===== config.mk =====
export PLATFORM = ihp-sg13g2
export DESIGN_NAME = cpu_trace_probe
export DESIGN_NICKNAME = d
export VERILOG_FILES = /design/src/rtl/cpu_trace_probe.sv
export SDC_FILE = /design/constraint.sdc
export NUM_CORES = 1
export LEC_CHECK = 0
export ABC_AREA = 1
export BUFFER_PORTS_ARGS = -buffer_cell sg13g2_buf_4
export CORE_AREA = 20 20 142 266
export DETAILED_ROUTE_END_ITERATION = 12
export DIE_AREA = 0 0 162 286
export SLEW_MARGIN = 20
export SYNTH_ARGS = -nofsm -noshare
export SYNTH_HDL_FRONTEND = slang
export SYNTH_SLANG_ARGS = --single-unit

===== constraint.sdc =====
create_clock -name clk -period 1.23 [get_ports clk]
set_input_delay 0.0615 -clock clk [delete_from_list [all_inputs] [get_ports clk]]
set_output_delay 0.0615 -clock clk [all_outputs]
set_load 0.01 [all_outputs]

===== src/rtl/cpu_trace_probe.sv =====
// Debug probe beside a simple CPU core: traces PC changes into a FIFO, shadows
// register-file writes and freezes on halt. Optional macro CPU_TRACE_PROBE_WRAP_EN.
module cpu_trace_probe #(
  parameter int DATA_W      = 8,
  parameter int PC_W        = 4,
  parameter int NREGS       = 4,
  parameter int TRACE_DEPTH = 16,
  parameter int STALL_LIMIT = 8,
  localparam int AW         = $clog2(NREGS),
  localparam int CW         = $clog2(TRACE_DEPTH) + 1
) (
  input  logic              clk,
  input  logic              reset,
  input  logic [PC_W-1:0]   pc,
  input  logic              rf_we,
  input  logic [AW-1:0]     rf_waddr,
  input  logic [DATA_W-1:0] rf_wdata,
  input  logic              arm,
  input  logic              rd_en,
  output logic [PC_W-1:0]   rd_data,
  output logic              rd_valid,
  output logic [CW-1:0]     trace_count,
  output logic              trace_full,
  output logic              overflow,
  output logic              capturing,
  output logic              halted,
  output logic [PC_W-1:0]   halt_pc,
  input  logic [AW-1:0]     snap_sel,
  output logic [DATA_W-1:0] snap_data
);

  localparam int PW = CW - 1;
  localparam int SW = $clog2(STALL_LIMIT);

  typedef enum logic [1:0] {IDLE, CAPTURE, HALTED} state_t;

  state_t            state;
  logic [PC_W-1:0]   mem [TRACE_DEPTH];
  logic [PW-1:0]     wr_ptr;
  logic [PW-1:0]     rd_ptr;
  logic [PC_W-1:0]   last_pc;
  logic [SW-1:0]     stall_cnt;
  logic [DATA_W-1:0] shadow [NREGS];

  logic start, push, pop, full, do_write, lose, adv_rd;

  // A push on a full buffer either drops the new entry or, with wrap enabled,
  // evicts the oldest one; a pop in the same cycle always makes room first.
  always_comb begin
    start    = arm && (state != CAPTURE);
    push     = (state == CAPTURE) && (pc != last_pc);
    full     = (trace_count == CW'(TRACE_DEPTH));
    pop      = rd_en && (trace_count != '0) && !start;
    lose     = push && full && !pop;
`ifdef CPU_TRACE_PROBE_WRAP_EN
    do_write = push;
    adv_rd   = pop || lose;
`else
    do_write = push && !lose;
    adv_rd   = pop;
`endif
  end

  always_ff @(posedge clk) begin
    if (start) begin
      mem[0] <= pc;
    end else if (do_write) begin
      mem[wr_ptr] <= pc;
    end
  end

  always_ff @(posedge clk) begin
    if (reset) begin
      state       <= IDLE;
      wr_ptr      <= '0;
      rd_ptr      <= '0;
      trace_count <= '0;
      overflow    <= 1'b0;
      halt_pc     <= '0;
      last_pc     <= '0;
      stall_cnt   <= '0;
      rd_data     <= '0;
      rd_valid    <= 1'b0;
    end else begin
      rd_valid <= 1'b0;
      if (start) begin
        state       <= CAPTURE;
        wr_ptr      <= PW'(1);
        rd_ptr      <= '0;
        trace_count <= CW'(1);
        overflow    <= 1'b0;
        halt_pc     <= '0;
        last_pc     <= pc;
        stall_cnt   <= '0;
      end else begin
        if (pop) begin
          rd_data  <= mem[rd_ptr];
          rd_valid <= 1'b1;
        end
        if (do_write) wr_ptr <= wr_ptr + PW'(1);
        if (adv_rd)   rd_ptr <= rd_ptr + PW'(1);
        if (lose)     overflow <= 1'b1;
        if (do_write && !adv_rd) begin
          trace_count <= trace_count + CW'(1);
        end else if (!do_write && adv_rd) begin
          trace_count <= trace_count - CW'(1);
        end

        // Halt once the PC has sat still for the full stall window.
        if (state == CAPTURE) begin
          if (pc != last_pc) begin
            last_pc   <= pc;
            stall_cnt <= '0;
          end else if (stall_cnt == SW'(STALL_LIMIT - 1)) begin
            state   <= HALTED;
            halt_pc <= pc;
          end else begin
            stall_cnt <= stall_cnt + SW'(1);
          end
        end
      end
    end
  end

  // Shadow copy keeps the register file as it was at halt; arm does not clear it.
  always_ff @(posedge clk) begin
    if (reset) begin
      for (int i = 0; i < NREGS; i++) shadow[i] <= '0;
      snap_data <= '0;
    end else begin
      snap_data <= shadow[snap_sel];
      if (rf_we && (state != HALTED)) shadow[rf_waddr] <= rf_wdata;
    end
  end

  assign trace_full = full;
  assign capturing  = (state == CAPTURE);
  assign halted     = (state == HALTED);

endmodule


=== After elaboration in Yosys (flattened, before gate mapping) ===
Memory sizes are Yosys's and may differ from the RTL's. A register that Yosys moved wholly into a read port is not among the register bits.
Cells that the tools add are included.

* $add $sub $neg: 5
* Bitwise operators: 2
* Equality and inequality tests: 9
* Reduce and logical (&&, ||, !) cells: 29
* Mux-type cells: 31

{| class="wikitable"
|+ Operators by type and width
! operator !! number
|-
| 1-bit 2-to-1 mux || 20
|-
| 4-bit 2-to-1 mux || 5
|-
| 1-bit logical AND || 10
|-
| 5-bit 2-to-1 mux || 2
|-
| 2-bit nonzero test || 5
|-
| 4-bit by 1-bit adder with 4-bit output (second input constant) || 2
|-
| 8-bit 2-to-1 mux || 1
|-
| 8-bit OR reduction || 1
|-
| 3-bit 2-to-1 mux || 2
|-
| 2-bit != test (second input constant) || 3
|-
| 2-bit AND reduction || 3
|-
| 3-bit AND reduction || 2
|-
| 5-bit by 1-bit adder with 5-bit output (second input constant) || 1
|-
| 5-bit == test (second input constant) || 1
|-
| 5-bit nonzero test || 1
|-
| 5-bit by 1-bit subtractor with 5-bit output (second input constant) || 1
|-
| 1-bit logical NOT || 4
|-
| 4-bit != test || 1
|-
| 4-bit OR reduction || 1
|-
| 3-bit by 1-bit adder with 3-bit output (second input constant) || 1
|-
| 3-bit == test (second input constant) || 1
|-
| 3-bit nonzero test || 1
|-
| 2-bit by 1-bit == test with 1-bit output (second input constant) || 1
|-
| 2-bit == test (second input constant) || 1
|-
| other kinds (4) || 5
|}

* Memories: 2
* Logic and storage cells: 90
* Memory bits (writable): 96
* Register bits after elaboration: 28

{| class="wikitable"
|+ Memory list
! name !! words !! width !! rd ports !! clocked after memory_dff !! write ports !! RTL line !! text
|-
| mem || 16 || 4 || 1 || 1 || 1 || 38 || <nowiki>logic [PC_W-1:0] mem [TRACE_DEPTH];</nowiki>
|-
| shadow || 4 || 8 || 1 || 1 || 4 || 43 || <nowiki>logic [DATA_W-1:0] shadow [NREGS];</nowiki>
|}

=== Logic depth before layout (Yosys ltp) ===
Gate-level depths: netlist of run 1.

* Depth after elaboration: 13
* Depth in mapped cells: 16
* Depth with buffers taken out: 15

=== Least setup slack after synthesis of run 1 ===
Ideal clock, no wire load.

* Kind: register -> register
* Start point: register state[0]
* End point: register trace_count[4]
* Path buffers: 1
* Required time: 1.111 ns
* Setup time: 0.119 ns
* Data arrival time: 1.164 ns
* Stages on the path, launching flop included: 16
* Slack: -0.053 ns
* Clock period less this slack: 1.283 ns
* Cells stage by stage: dfrbpq_1 > inv_2 > nor2_2 > inv_4 > nand2_2 > nand3_1 > buf_8 > inv_8 > nor2_2 > nor2_2 > a21oi_2 > nand2b_2 > nand2_2 > nand2_2 > nand2_2 > nor2b_2

* Elaborated cells between the ends (all ways): 17
* Those cells by class: eq/ne: 2; mux: 1; reduce/logical: 14

{| class="wikitable"
|+ RTL lines
! element !! RTL line !! text
|-
| start: declaration || 37 || <nowiki>state_t state;</nowiki>
|-
| start signal: assignment || 74 || <nowiki>state <= IDLE;</nowiki>
|-
| start signal: assignment || 87 || <nowiki>state <= CAPTURE;</nowiki>
|-
| start signal: assignment || 115 || <nowiki>state <= HALTED;</nowiki>
|-
| 2-bit by 1-bit == test with 1-bit output (*) || -- ||
|-
| named net capturing || 25 || <nowiki>output logic capturing,</nowiki>
|-
| 1-bit logical AND (*) || 51 || <nowiki>push = (state == CAPTURE) && (pc != last_pc);</nowiki>
|-
| 1-bit logical AND (2 in a row) || 54 || <nowiki>lose = push && full && !pop;</nowiki>
|-
| 1-bit logical NOT || 59 || <nowiki>do_write = push && !lose;</nowiki>
|-
| 1-bit logical AND (*) || 59 ||
|-
| 1-bit logical NOT || 105 || <nowiki>end else if (!do_write && adv_rd) begin</nowiki>
|-
| 1-bit logical AND || 105 ||
|-
| 2-bit nonzero test (no line) || -- ||
|-
| end signal: assignment || 104 || <nowiki>trace_count <= trace_count + CW'(1);</nowiki>
|-
| end signal: assignment || 106 || <nowiki>trace_count <= trace_count - CW'(1);</nowiki>
|-
| end: declaration || 22 || <nowiki>output logic [CW-1:0] trace_count,</nowiki>
|}

Mark *: on every way through the listed nets, which the timed path passes. The rest lies on a longest branch.
A chain may end at the register's enable or synchronous reset.

=== Worst setup path after layout of run 1 ===
* Start point: register trace_count[2]
* End point: register trace_count[3]

* Longest elaborated chain between the ends: 10
* Elaborated cells between the ends (all ways): 17
* Those cells by class: add/sub: 2; eq/ne: 1; mux: 2; reduce/logical: 12

{| class="wikitable"
|+ RTL lines
! element !! RTL line !! text
|-
| 5-bit nonzero test || 53 || <nowiki>pop = rd_en && (trace_count != '0) && !start;</nowiki>
|-
| 1-bit logical AND (2 in a row) || 53 ||
|-
| 1-bit logical NOT || 54, 103 ||
|-
| 1-bit logical AND || 54 ||
|-
| 1-bit logical NOT || 59 ||
|-
| 1-bit logical AND || 59 ||
|-
| 1-bit logical NOT || 105 ||
|-
| 1-bit logical AND || 105 ||
|-
| 2-bit nonzero test (no line) || -- ||
|}

Parallel ways exist; a longest one is shown, timed or not. The select of a mux whose other input is x is not followed.

==> summary.txt, run 1 <==
Run status
  • Status: finished with violations
  • Failing checks: fanout limit, setup timing

Placed design
  • Placed insts: 999
  • DP HPWL: 20,400 um
  • DP Area: 14,300 um2
  • GP Congestion: 0.507
  • I/O Buffers: 46

Drt
  • Drt initial violations: 335
  • Number of remaining DRC errors: 0
  • Final wirelength: 26,700 um
  • Via count: 5,952
  • Wire per inst: 24.4 um
  • DR vias/cell: 5.45
  • First-pass detailed-route iteration total: 4
  • ANT nets after route: 0

Timing
  • Max-fanout violation count: 1
  • Final clock skew: 11.7 ps
  • Fmax: 737 MHz
  • Final min period: 1360 ps
  • Final hold slack: 20.2 ps
  • Crit share post-route: 110%
  • PnR worst setup slack: -127 ps
  • RSZ-0062 raised after global routing: true
  • Final Hold Fails: 0
  • Final Setup Violations: 72
  • Final Max Slew Viols: 0
  • Slew headroom: 89.3%
  • Setup TNS: -4490 ps
  • Worst slew pin tran: 269 ps

Layout
  • Non-Filler Instances: 1,093
  • Final Instance Area: 16,700 um2
  • Fin nets: 1,108
  • N_diodes: 0
  • Share of cells above drive strength 1: 24.0%
  • Area grow syn2layout: 42.6%
  • Fill cell count: 1,642

Global route
  • GRT overflow: 0
  • GR Util All Layers: 7.89%
  • First-pass GRT wire length: 39,800 um
  • Vias in the first global route: 5,739
  • Antenna violations before repair: 0
  • Pin count of the biggest net entering global routing: 17

Setup path
  • WP data required: 1470 ps
  • Arrival time at the worst endpoint: 1600 ps
  • CP Launch Type: flop
  • Worst-path fanout max: 6
  • Critical path class: flop to flop
  • Critical path capture point type: flop

Clocking
  • Clk Latency, worst-skew pair: 380 ps
  • Clk slew on worst S/H paths: 20 ps
  • Root buffer cell: buf_8
  • CTS tree: built
  • CTS Buffer Depth: 3
  • Num CTS Buffers: 49
  • H-tree depth: 5
  • Clock tree sinks: 136

Pwr
  • Static Leak: 903 nW
  • Peak supply drop: 14.3 mV
  • Pwr/cell area: 788 nW/um2

Floorplan
  • Core Box Area: 29,400 um2
  • Initial Utilization: 39.8%
  • Die X: 162 um
  • Die Ht: 286 um
  • Tap cells: 0
  • FP Rows: 64
  • Die area: 46,300 um2
  • I/O Pins: 47

Job
  • Max_cap viols: 0

Hold path
  • HP Class: input port to flop

Logic synthesis
  • Mapped Area: 11,700 um2
  • Flops & latches, synth: 136
  • Synth unique cells: 31
  • Avg Cell Area, Syn: 16.2 um2
  • Register area share after synthesis: 56.9%
  • Syn Inst Count: 723
  • Synth warnings: 1
-- worst max-delay path, stage by stage (launching register included) --
cell and delay, ps:
dfrbpq_2 180, nor2_2 70, nand3_1 110, nand3_1 100, buf_8 100, inv_8 30, nor2_2 130, nor2_2 70
a21oi_2 110, buf_1 100, nand2_2 50, nand2_2 30, xnor2_1 80, a21oi_1 70
-- kinds of logic (layout without fill, tap and decap cells) --
family,Yosys count,in the layout,share of synthesized area [%]
flops,136,136,56.9
xor+xnor,10,10,1.24
simple gates,293,293,21.0
buf+inv,89,324,4.94
other cells,1,136,0.0620
compound gates,194,194,15.9
-- flip-flops by register name (all words and copies together), names as in the netlist, 3 cells and up --
signal,flops
trace_count,5
halt_pc,4
wr_ptr,4
shadow,32
rd_ptr,4
snap_data,8
last_pc,4
stall_cnt,3
mem,64
rd_data,4
-- metal layers --
layer / vias up / wire length (um) / global-route usage, %
Metal5: - / 0 / 0
Metal4: 0 / 1880 / 1.10
Metal3: 177 / 8900 / 9.41
Metal2: 2656 / 15900 / 22.8
Metal1: 3119 / - / -
-- final cells by class --
cell class	instances	area, um2	share of cell area, %
multi-input cells	497	4710	28.2
repair buffers	203	2380	14.3
inverters	64	392	2.35
flip-flops and latches	136	6680	40.0
clock inverters	8	43.5	0.261
tie cells	136	987	5.91
clock buffers	49	1500	9.01
-- cell usage after synthesis --
library cell / count / area, um2
a21oi_1: 49 / 445
tiehi: 1 / 7.26
dfrbpq_1: 136 / 6660
nand2_2: 19 / 207
xnor2_1: 7 / 102
nor2_2: 6 / 65.3
nand2b_2: 1 / 14.5
nand2b_1: 41 / 372
inv_2: 2 / 14.5
buf_2: 2 / 18.1
buf_4: 1 / 14.5
nand2_1: 128 / 929
xor2_1: 3 / 43.5
and2_1: 1 / 9.07
nor2b_1: 7 / 63.5
nor3_1: 11 / 99.8
inv_8: 1 / 18.1
inv_4: 1 / 10.9
o21ai_1: 120 / 1090
buf_8: 1 / 23.6
buf_1: 21 / 152
a21o_1: 9 / 114
nor2_1: 36 / 261
a22oi_1: 6 / 65.1
nand4_1: 2 / 21.8
nor3_2: 5 / 81.6
inv_1: 60 / 327
a221oi_1: 9 / 131
nand3_1: 35 / 318
a21oi_2: 1 / 14.5
nor2b_2: 1 / 12.7
-- power by group --
group          total [W]  internal [W]  switching [W]
clock network    0.00551       0.00387        0.00164
registers        0.00642       0.00632      0.0000985
logic            0.00122      0.000561       0.000662
total             0.0132        0.0108        0.00240
-- final timing paths --
| path | start | to | slack, ps | cells after the start |
|---|---|---|---|---|
| max | trace_count[2]$_SDFFE_PP0P_ | trace_count[3]$_SDFFE_PP0P_ | -130 | 13 |
| min | pc[0] | mem[15][0]$_DFFE_PP_ | 20 | 3 |
| max reg2reg | trace_count[2]$_SDFFE_PP0P_ | trace_count[3]$_SDFFE_PP0P_ | -130 | 13 |
| min reg2reg | mem[4][1]$_DFFE_PP_ | mem[4][1]$_DFFE_PP_ | 280 | 2 |
-- cell usage in the layout (no fill, tap or decap), types with 40 or more instances in the layout --
cell / synthesis / routed
nand2b_1: 41 / 41
buf_1: 21 / 85
nand2_1: 128 / 112
o21ai_1: 120 / 120
buf_8: 1 / 53
a21oi_1: 49 / 40
tiehi: 1 / 136
dfrbpq_1: 136 / 127
inv_1: 60 / 58
buf_4: 1 / 51
-- through the flow --
step           worst slack (ps)  power (W)  utilization, %
2_1_floorplan             -53.1    0.00701               -
3_3_place_gp               -128    0.00750            48.6
3_5_place_dp               -190    0.00752            48.6
4_1_cts                    -126     0.0131            55.5
5_1_grt                    -218     0.0135            56.8
6_report                   -127     0.0132            56.8
-- what timing repair did --
action / 4_1_cts / 5_1_grt
endpoints found under the hold margin: 39 / 2
setup buffers: 14 / 9
resized for setup: 41 / 64
setup endpoints to repair: 97 / 117
hold buffers: 15 / 2
pin swaps: 27 / 34
No activity file was read; power rests on OpenSTA's default activity.
==> inputs of run 2 (changes only) <==
--- a/config.mk
+++ b/config.mk
@@ -7,9 +7,9 @@
 export LEC_CHECK = 0
 export ABC_AREA = 1
 export BUFFER_PORTS_ARGS = -buffer_cell sg13g2_buf_4
-export CORE_AREA = 20 20 142 266
+export CORE_AREA = 20 20 175 216
 export DETAILED_ROUTE_END_ITERATION = 12
-export DIE_AREA = 0 0 162 286
+export DIE_AREA = 0 0 195 236
 export SLEW_MARGIN = 20
 export SYNTH_ARGS = -nofsm -noshare
 export SYNTH_HDL_FRONTEND = slang
==> run 2 against run 1 <==
The run still ends with fanout limit, setup timing unresolved. Clock-buffer cell count did not move. Via count fell by 5.2%. Sequential power barely moved. Register-to-register slack improved by 30 ps. Cell count fell by 2.0%. Clock power barely moved. Combinational power fell by 9%. Critical path depth fell by 1. Utilization fell by 1.9 points. Sequential share of layout area rose by 0.78 points. Worst setup slack improved by 30 ps.
==> summary.txt, run 2 (synthesized netlist as in run 1, its figures left out) <==
Drt
  • Number of remaining DRC errors: 0
  • Metal4 WL: 486 um
  • First-pass detailed-route iteration total: 4
  • DRT Metal2 WL: 13,900 um
  • Wire per inst: 22.3 um
  • Drt initial violations: 256
  • DR vias/cell: 5.27
  • Via count: 5,641
  • Final wirelength: 23,800 um
  • ANT nets after route: 0
  • WL Metal3: 9500 um

Setup path
  • Worst r2r src: trace_count[3]$_SDFFE_PP0P_
  • CP Cell Sequence: nor2_2 > buf_2 > buf_1 > nand4_1 > nand3_1 > buf_4 > buf_1 > nor2b_1 > o21ai_1 > buf_8 > nand2_2 > o21ai_1
  • WP data required: 1460 ps
  • Crit-path leading delay family: buffers and inverters
  • CP Launch Type: flop
  • Critical path capture point type: flop
  • Critical path class: flop to flop
  • Slowest-stage cell, CP: dfrbpq_2
  • R2r setup slk: -100 ps
  • Worst-path fanout max: 8
  • Arrival time at the worst endpoint: 1560 ps
  • Critical R2R Capture: mem[0][1]$_DFFE_PP_
  • FF-to-FF path depth: 12
  • WP buf/inv: 5
  • Max stage delay on crit path: 180 ps

Timing
  • Worst slew pin tran: 275 ps
  • Final Setup Violations: 47
  • Final Hold Fails: 0
  • Final clock skew: 11.6 ps
  • Crit share post-route: 108%
  • Max-fanout violation count: 1
  • Final Max Slew Viols: 0
  • Slew headroom: 89.0%
  • Fmax: 754 MHz
  • Setup TNS: -1160 ps
  • Final min period: 1330 ps
  • RSZ-0062 raised after global routing: true
  • PnR worst setup slack: -96.9 ps

Floorplan
  • Core Box Area: 29,800 um2
  • I/O Pins: 47
  • FP Rows: 51
  • Die Ht: 236 um
  • Tap cells: 0
  • Die X: 195 um
  • Initial Utilization: 39.3%
  • Die area: 46,000 um2

Placed design
  • DP HPWL: 17,600 um
  • Post-Place Worst Slack: -113 ps
  • DP Area: 14,200 um2
  • I/O Buffers: 46
  • GP Congestion: 0.505

Clocking
  • CTS Buffer Depth: 3
  • Root buffer cell: buf_8
  • Num CTS Buffers: 49
  • Clk slew on worst S/H paths: 30 ps
  • Clk Latency, worst-skew pair: 380 ps
  • Clock tree sinks: 136
  • CTS tree: built
  • H-tree depth: 5

Layout
  • N_diodes: 0
  • Area grow syn2layout: 39.8%
  • Biggest register: mem
  • Largest regs: mem (64), shadow (32), snap_data (8)
  • Most frequent cells in the layout: tiehi (136), dfrbpq_1 (129), o21ai_1 (120)
  • Final core occ: 54.9%
  • Share of cells above drive strength 1: 20.9%
  • Fill cell count: 1,643
  • Most common cell after layout, fill and taps aside: tiehi
  • Final Instance Area: 16,400 um2
  • Number of flip-flops in the largest register: 64
  • Fin nets: 1,086

Pwr
  • Clk network pwr share: 42.3%
  • Switch share: 17.9%
  • Internal power: 0.0107 W
  • P_sw: 0.00234 W
  • Pwr/cell area: 797 nW/um2
  • Peak supply drop: 34.4 mV
  • Share of power burned in registers: 49.1%
  • Share of power burned in combinational logic: 8.5%
  • Static Leak: 952 nW

Hold path
  • Hold Path Depth: 3
  • Worst hold start: pc[3]
  • Hold EP: mem[15][3]$_DFFE_PP_
  • HP Class: input port to flop

Run status
  • Status: finished with violations
  • Failing checks: fanout limit, setup timing

Global route
  • Antenna violations before repair: 0
  • Pin count of the biggest net entering global routing: 17
  • GRT overflow: 0
  • Vias in the first global route: 5,745
  • GR Util All Layers: 7.06%
  • First-pass GRT wire length: 37,100 um

Job
  • Max_cap viols: 0
[run 2: changes by cell type in the layout (fill, tap and decap cells not counted), sizes merged]
cell and change:
buf -19, dlygate4sd3 -3
[run 2: how the worst max path moves through the flow]
stage | from | to | cells past startpoint
2_1_floorplan | state[0]$_SDFFE_PP0P_ | trace_count[4]$_SDFFE_PP0P_ | 15
3_3_place_gp | trace_count[1]$_SDFFE_PP0P_ | trace_count[4]$_SDFFE_PP0P_ | 12
3_5_place_dp | trace_count[3]$_SDFFE_PP0P_ | trace_count[4]$_SDFFE_PP0P_ | 14
4_1_cts | trace_count[0]$_SDFFE_PP0P_ | trace_count[4]$_SDFFE_PP0P_ | 14
5_1_grt | trace_count[3]$_SDFFE_PP0P_ | mem[0][0]$_DFFE_PP_ | 12
6_report | trace_count[3]$_SDFFE_PP0P_ | mem[0][1]$_DFFE_PP_ | 12
[run 2: area by class of cell]
class,count,area [um2],area share [%]
Tie cell,136,987,6.03
Clock inverter,8,43.5,0.266
Inverter,64,381,2.33
Timing Repair Buffer,181,2140,13.1
Sequential cell,136,6680,40.8
Multi-Input combinational cell,497,4630,28.3
Clock buffer,49,1500,9.19
[run 2: tightest hold or removal path: cells and delay by family]
family	cells	cell delay [ps]
AO/OA/AOI/OAI	1	90
buffers and inverters	2	200
[run 2: repair_timing]
action                     4_1_cts  5_1_grt
hold buffers                    13        1
setup buffers                   12       10
setup endpoints to repair       68      115
gates resized for setup         10       62
hold endpoints to repair        41        6
pin swaps                       13       23
[run 2: routing by layer]
layer	global-route usage [%]	share of wire, %	vias up
Metal4	0	2.0	0
Metal3	10.2	40	84
Metal1	-	-	3078
Metal5	0	0	-
Metal2	19.2	58	2479
[run 2: metrics by stage]
stage               cells  hold WS (ps)  total power [W]
floorplan             858           161          0.00701
global placement      982           231          0.00743
detailed placement    982           234          0.00744
CTS                  1064          5.03           0.0130
global route         1071          12.3           0.0134
finish               1071          18.0           0.0130
[run 2: power by group through the flow]
stage                     Clock [W]  Combinational [W]  Sequential (W)
after CTS                   0.00556            0.00105         0.00640
final                       0.00552            0.00111         0.00641
after global routing        0.00577            0.00123         0.00643
after floorplan                   0           0.000577         0.00644
after global placement            0           0.000981         0.00645
after detailed placement          0           0.000994         0.00645
==> inputs of run 3 (changes only) <==
--- a/config.mk
+++ b/config.mk
@@ -10,6 +10,7 @@
 export CORE_AREA = 20 20 175 216
 export DETAILED_ROUTE_END_ITERATION = 12
 export DIE_AREA = 0 0 195 236
+export SETUP_SLACK_MARGIN = 0.1
 export SLEW_MARGIN = 20
 export SYNTH_ARGS = -nofsm -noshare
 export SYNTH_HDL_FRONTEND = slang
==> constraint.sdc (replaced) <==
create_clock -name clk -period 1.23 [get_ports clk]
set_input_delay 0.369 -clock clk [delete_from_list [all_inputs] [get_ports clk]]
set_output_delay 0.369 -clock clk [all_outputs]
set_load 0.01 [all_outputs]
==> run 3 against run 2 <==
The run still ends with fanout limit, setup timing unresolved. Die area unchanged. Critical path depth grew 3. Clock skew decreased by 3.5 ps. Fmax down 2.7%. Largest cell class unchanged.
==> summary.txt, run 3 (synthesized netlist as in run 1, its figures left out) <==
Placed design
  • I/O Buffers: 46
  • GP Congestion: 0.501
  • DP HPWL: 17,600 um
  • Post-Place Worst Slack: -305 ps

Drt
  • Wire per inst: 22.7 um
  • DR vias/cell: 5.28
  • Highest Signal Layer: Metal4
  • WL Metal3: 9670 um
  • Final wirelength: 24,900 um
  • DRT Metal2 WL: 14,500 um
  • Metal4 WL: 688 um
  • Via count: 5,796
  • Drt initial violations: 230
  • Number of remaining DRC errors: 0
  • ANT nets after route: 0
  • First-pass detailed-route iteration total: 4

Setup path
  • Worst-path fanout max: 5
  • CP Launch Type: flop
  • Critical path capture point type: flop
  • Critical path class: flop to flop
  • WP data required: 1470 ps
  • Arrival time at the worst endpoint: 1610 ps
  • FF-to-FF path depth: 15

Clocking
  • Clock tree sinks: 136
  • H-tree depth: 5
  • Root buffer cell: buf_8
  • Clk slew on worst S/H paths: 30 ps
  • Num CTS Buffers: 49
  • Clk Latency, worst-skew pair: 370 ps
  • CTS Buffer Depth: 3
  • # hold bufs at CTS: 0
  • CTS tree: built

Layout
  • Area grow syn2layout: 44.5%
  • Most common cell after layout, fill and taps aside: tiehi
  • Largest regs: mem (64), shadow (32), snap_data (8)
  • Fin nets: 1,112
  • Multi-input logic area: 4790 um2
  • Fill cell count: 1,620
  • Number of flip-flops in the largest register: 64
  • Storage cell area: 6680 um2
  • N_diodes: 0
  • Biggest register: mem
  • Most frequent cells in the layout: tiehi (136), dfrbpq_1 (126), o21ai_1 (120)
  • Share of cells above drive strength 1: 27.4%

Floorplan
  • Die X: 195 um
  • Initial Utilization: 39.3%
  • Die Ht: 236 um
  • Core Box Area: 29,800 um2
  • I/O Pins: 47
  • FP Rows: 51
  • Die area: 46,000 um2
  • Tap cells: 0

Hold path
  • HP Class: input port to flop
  • Hold Path Depth: 3

Pwr
  • Static Leak: 925 nW
  • Share of power burned in combinational logic: 9.9%
  • Internal power: 0.0108 W
  • Clk network pwr share: 41.6%
  • Share of power burned in registers: 48.5%
  • Pwr/cell area: 782 nW/um2
  • Peak supply drop: 24.4 mV
  • Overall Power: 0.0132 W
  • P_sw: 0.00239 W
  • Switch share: 18.1%

Timing
  • Final min period: 1360 ps
  • RSZ-0062 raised after global routing: true
  • Crit share post-route: 111%
  • Final Max Slew Viols: 0
  • Fmax: 734 MHz
  • PnR worst setup slack: -133 ps
  • Worst slew pin tran: 237 ps
  • Max-fanout violation count: 1
  • Final clock skew: 8.08 ps
  • Final Setup Violations: 84
  • Final hold slack: 161 ps
  • Slew headroom: 90.6%
  • Setup TNS: -5250 ps
  • Final Hold Fails: 0

Global route
  • GR Util All Layers: 7.09%
  • Vias in the first global route: 5,781
  • Pin count of the biggest net entering global routing: 17
  • First-pass GRT wire length: 37,500 um
  • GRT overflow: 0
  • Antenna violations before repair: 0

Run status
  • Failing checks: fanout limit, setup timing
  • Status: finished with violations

Job
  • Max_cap viols: 0
## run 3: critical path: stages (launching register included)
cell and delay (ps):
dfrbpq_2 190, inv_2 30, nor2_2 100, inv_4 50, nand2_2 40, nand3_1 120
buf_8 130, buf_1 70, nand2_2 50, nand2_2 70, nand2_2 60, nor3_2 50
nor2b_1 100, nand2_2 60, nand2_2 30, nor2b_2 90
## run 3: metal layers
metal	track usage, %	vias up
Metal4	0	0
Metal3	10.3	114
Metal5	0	-
Metal1	-	3113
Metal2	19.1	2569
## run 3: path summary, 6_finish.rpt
kind,start,endpoint,slack [ps]
min,rf_wdata[6],shadow[3][6]$_DFFE_PP_,160
max,state[0]$_SDFFE_PP0P_,trace_count[4]$_SDFFE_PP0P_,-130
min reg2reg,shadow[0][6]$_SDFFCE_PN0P_,shadow[0][6]$_SDFFCE_PN0P_,280
max reg2reg,state[0]$_SDFFE_PP0P_,trace_count[4]$_SDFFE_PP0P_,-130
## run 3: what timing repair did
item | 4_1_cts | 5_1_grt
resized for setup | 80 | 79
endpoints found under the setup margin | 102 | 136
pin swaps | 46 | 48
setup buffers | 22 | 31
## run 3: area by class of cell
cell class | instances | share of cell area [%]
inverters | 64 | 2.40
flip-flops and latches | 136 | 39.5
multi-input cells | 497 | 28.3
tie cells | 136 | 5.83
clock buffers | 49 | 8.89
repair buffers | 207 | 14.8
clock inverters | 8 | 0.257
## run 3: power by group through the flow
stage | registers (W) | logic (W) | clock network (W)
floorplan | 0.00644 | 0.000583 | 0
global placement | 0.00645 | 0.000979 | 0
detailed placement | 0.00645 | 0.000985 | 0
CTS | 0.00641 | 0.00108 | 0.00556
global route | 0.00644 | 0.00143 | 0.00578
finish | 0.00642 | 0.00130 | 0.00551
## run 3: stage by stage
step / instances / cell area [um2] / util (%)
floorplan: 858 / 12700 / -
global placement: 987 / 14200 / 47.6
detailed placement: 987 / 14200 / 47.6
global route: 1097 / 16900 / 56.8
finish: 1097 / 16900 / 56.8
CTS: 1066 / 16200 / 54.4
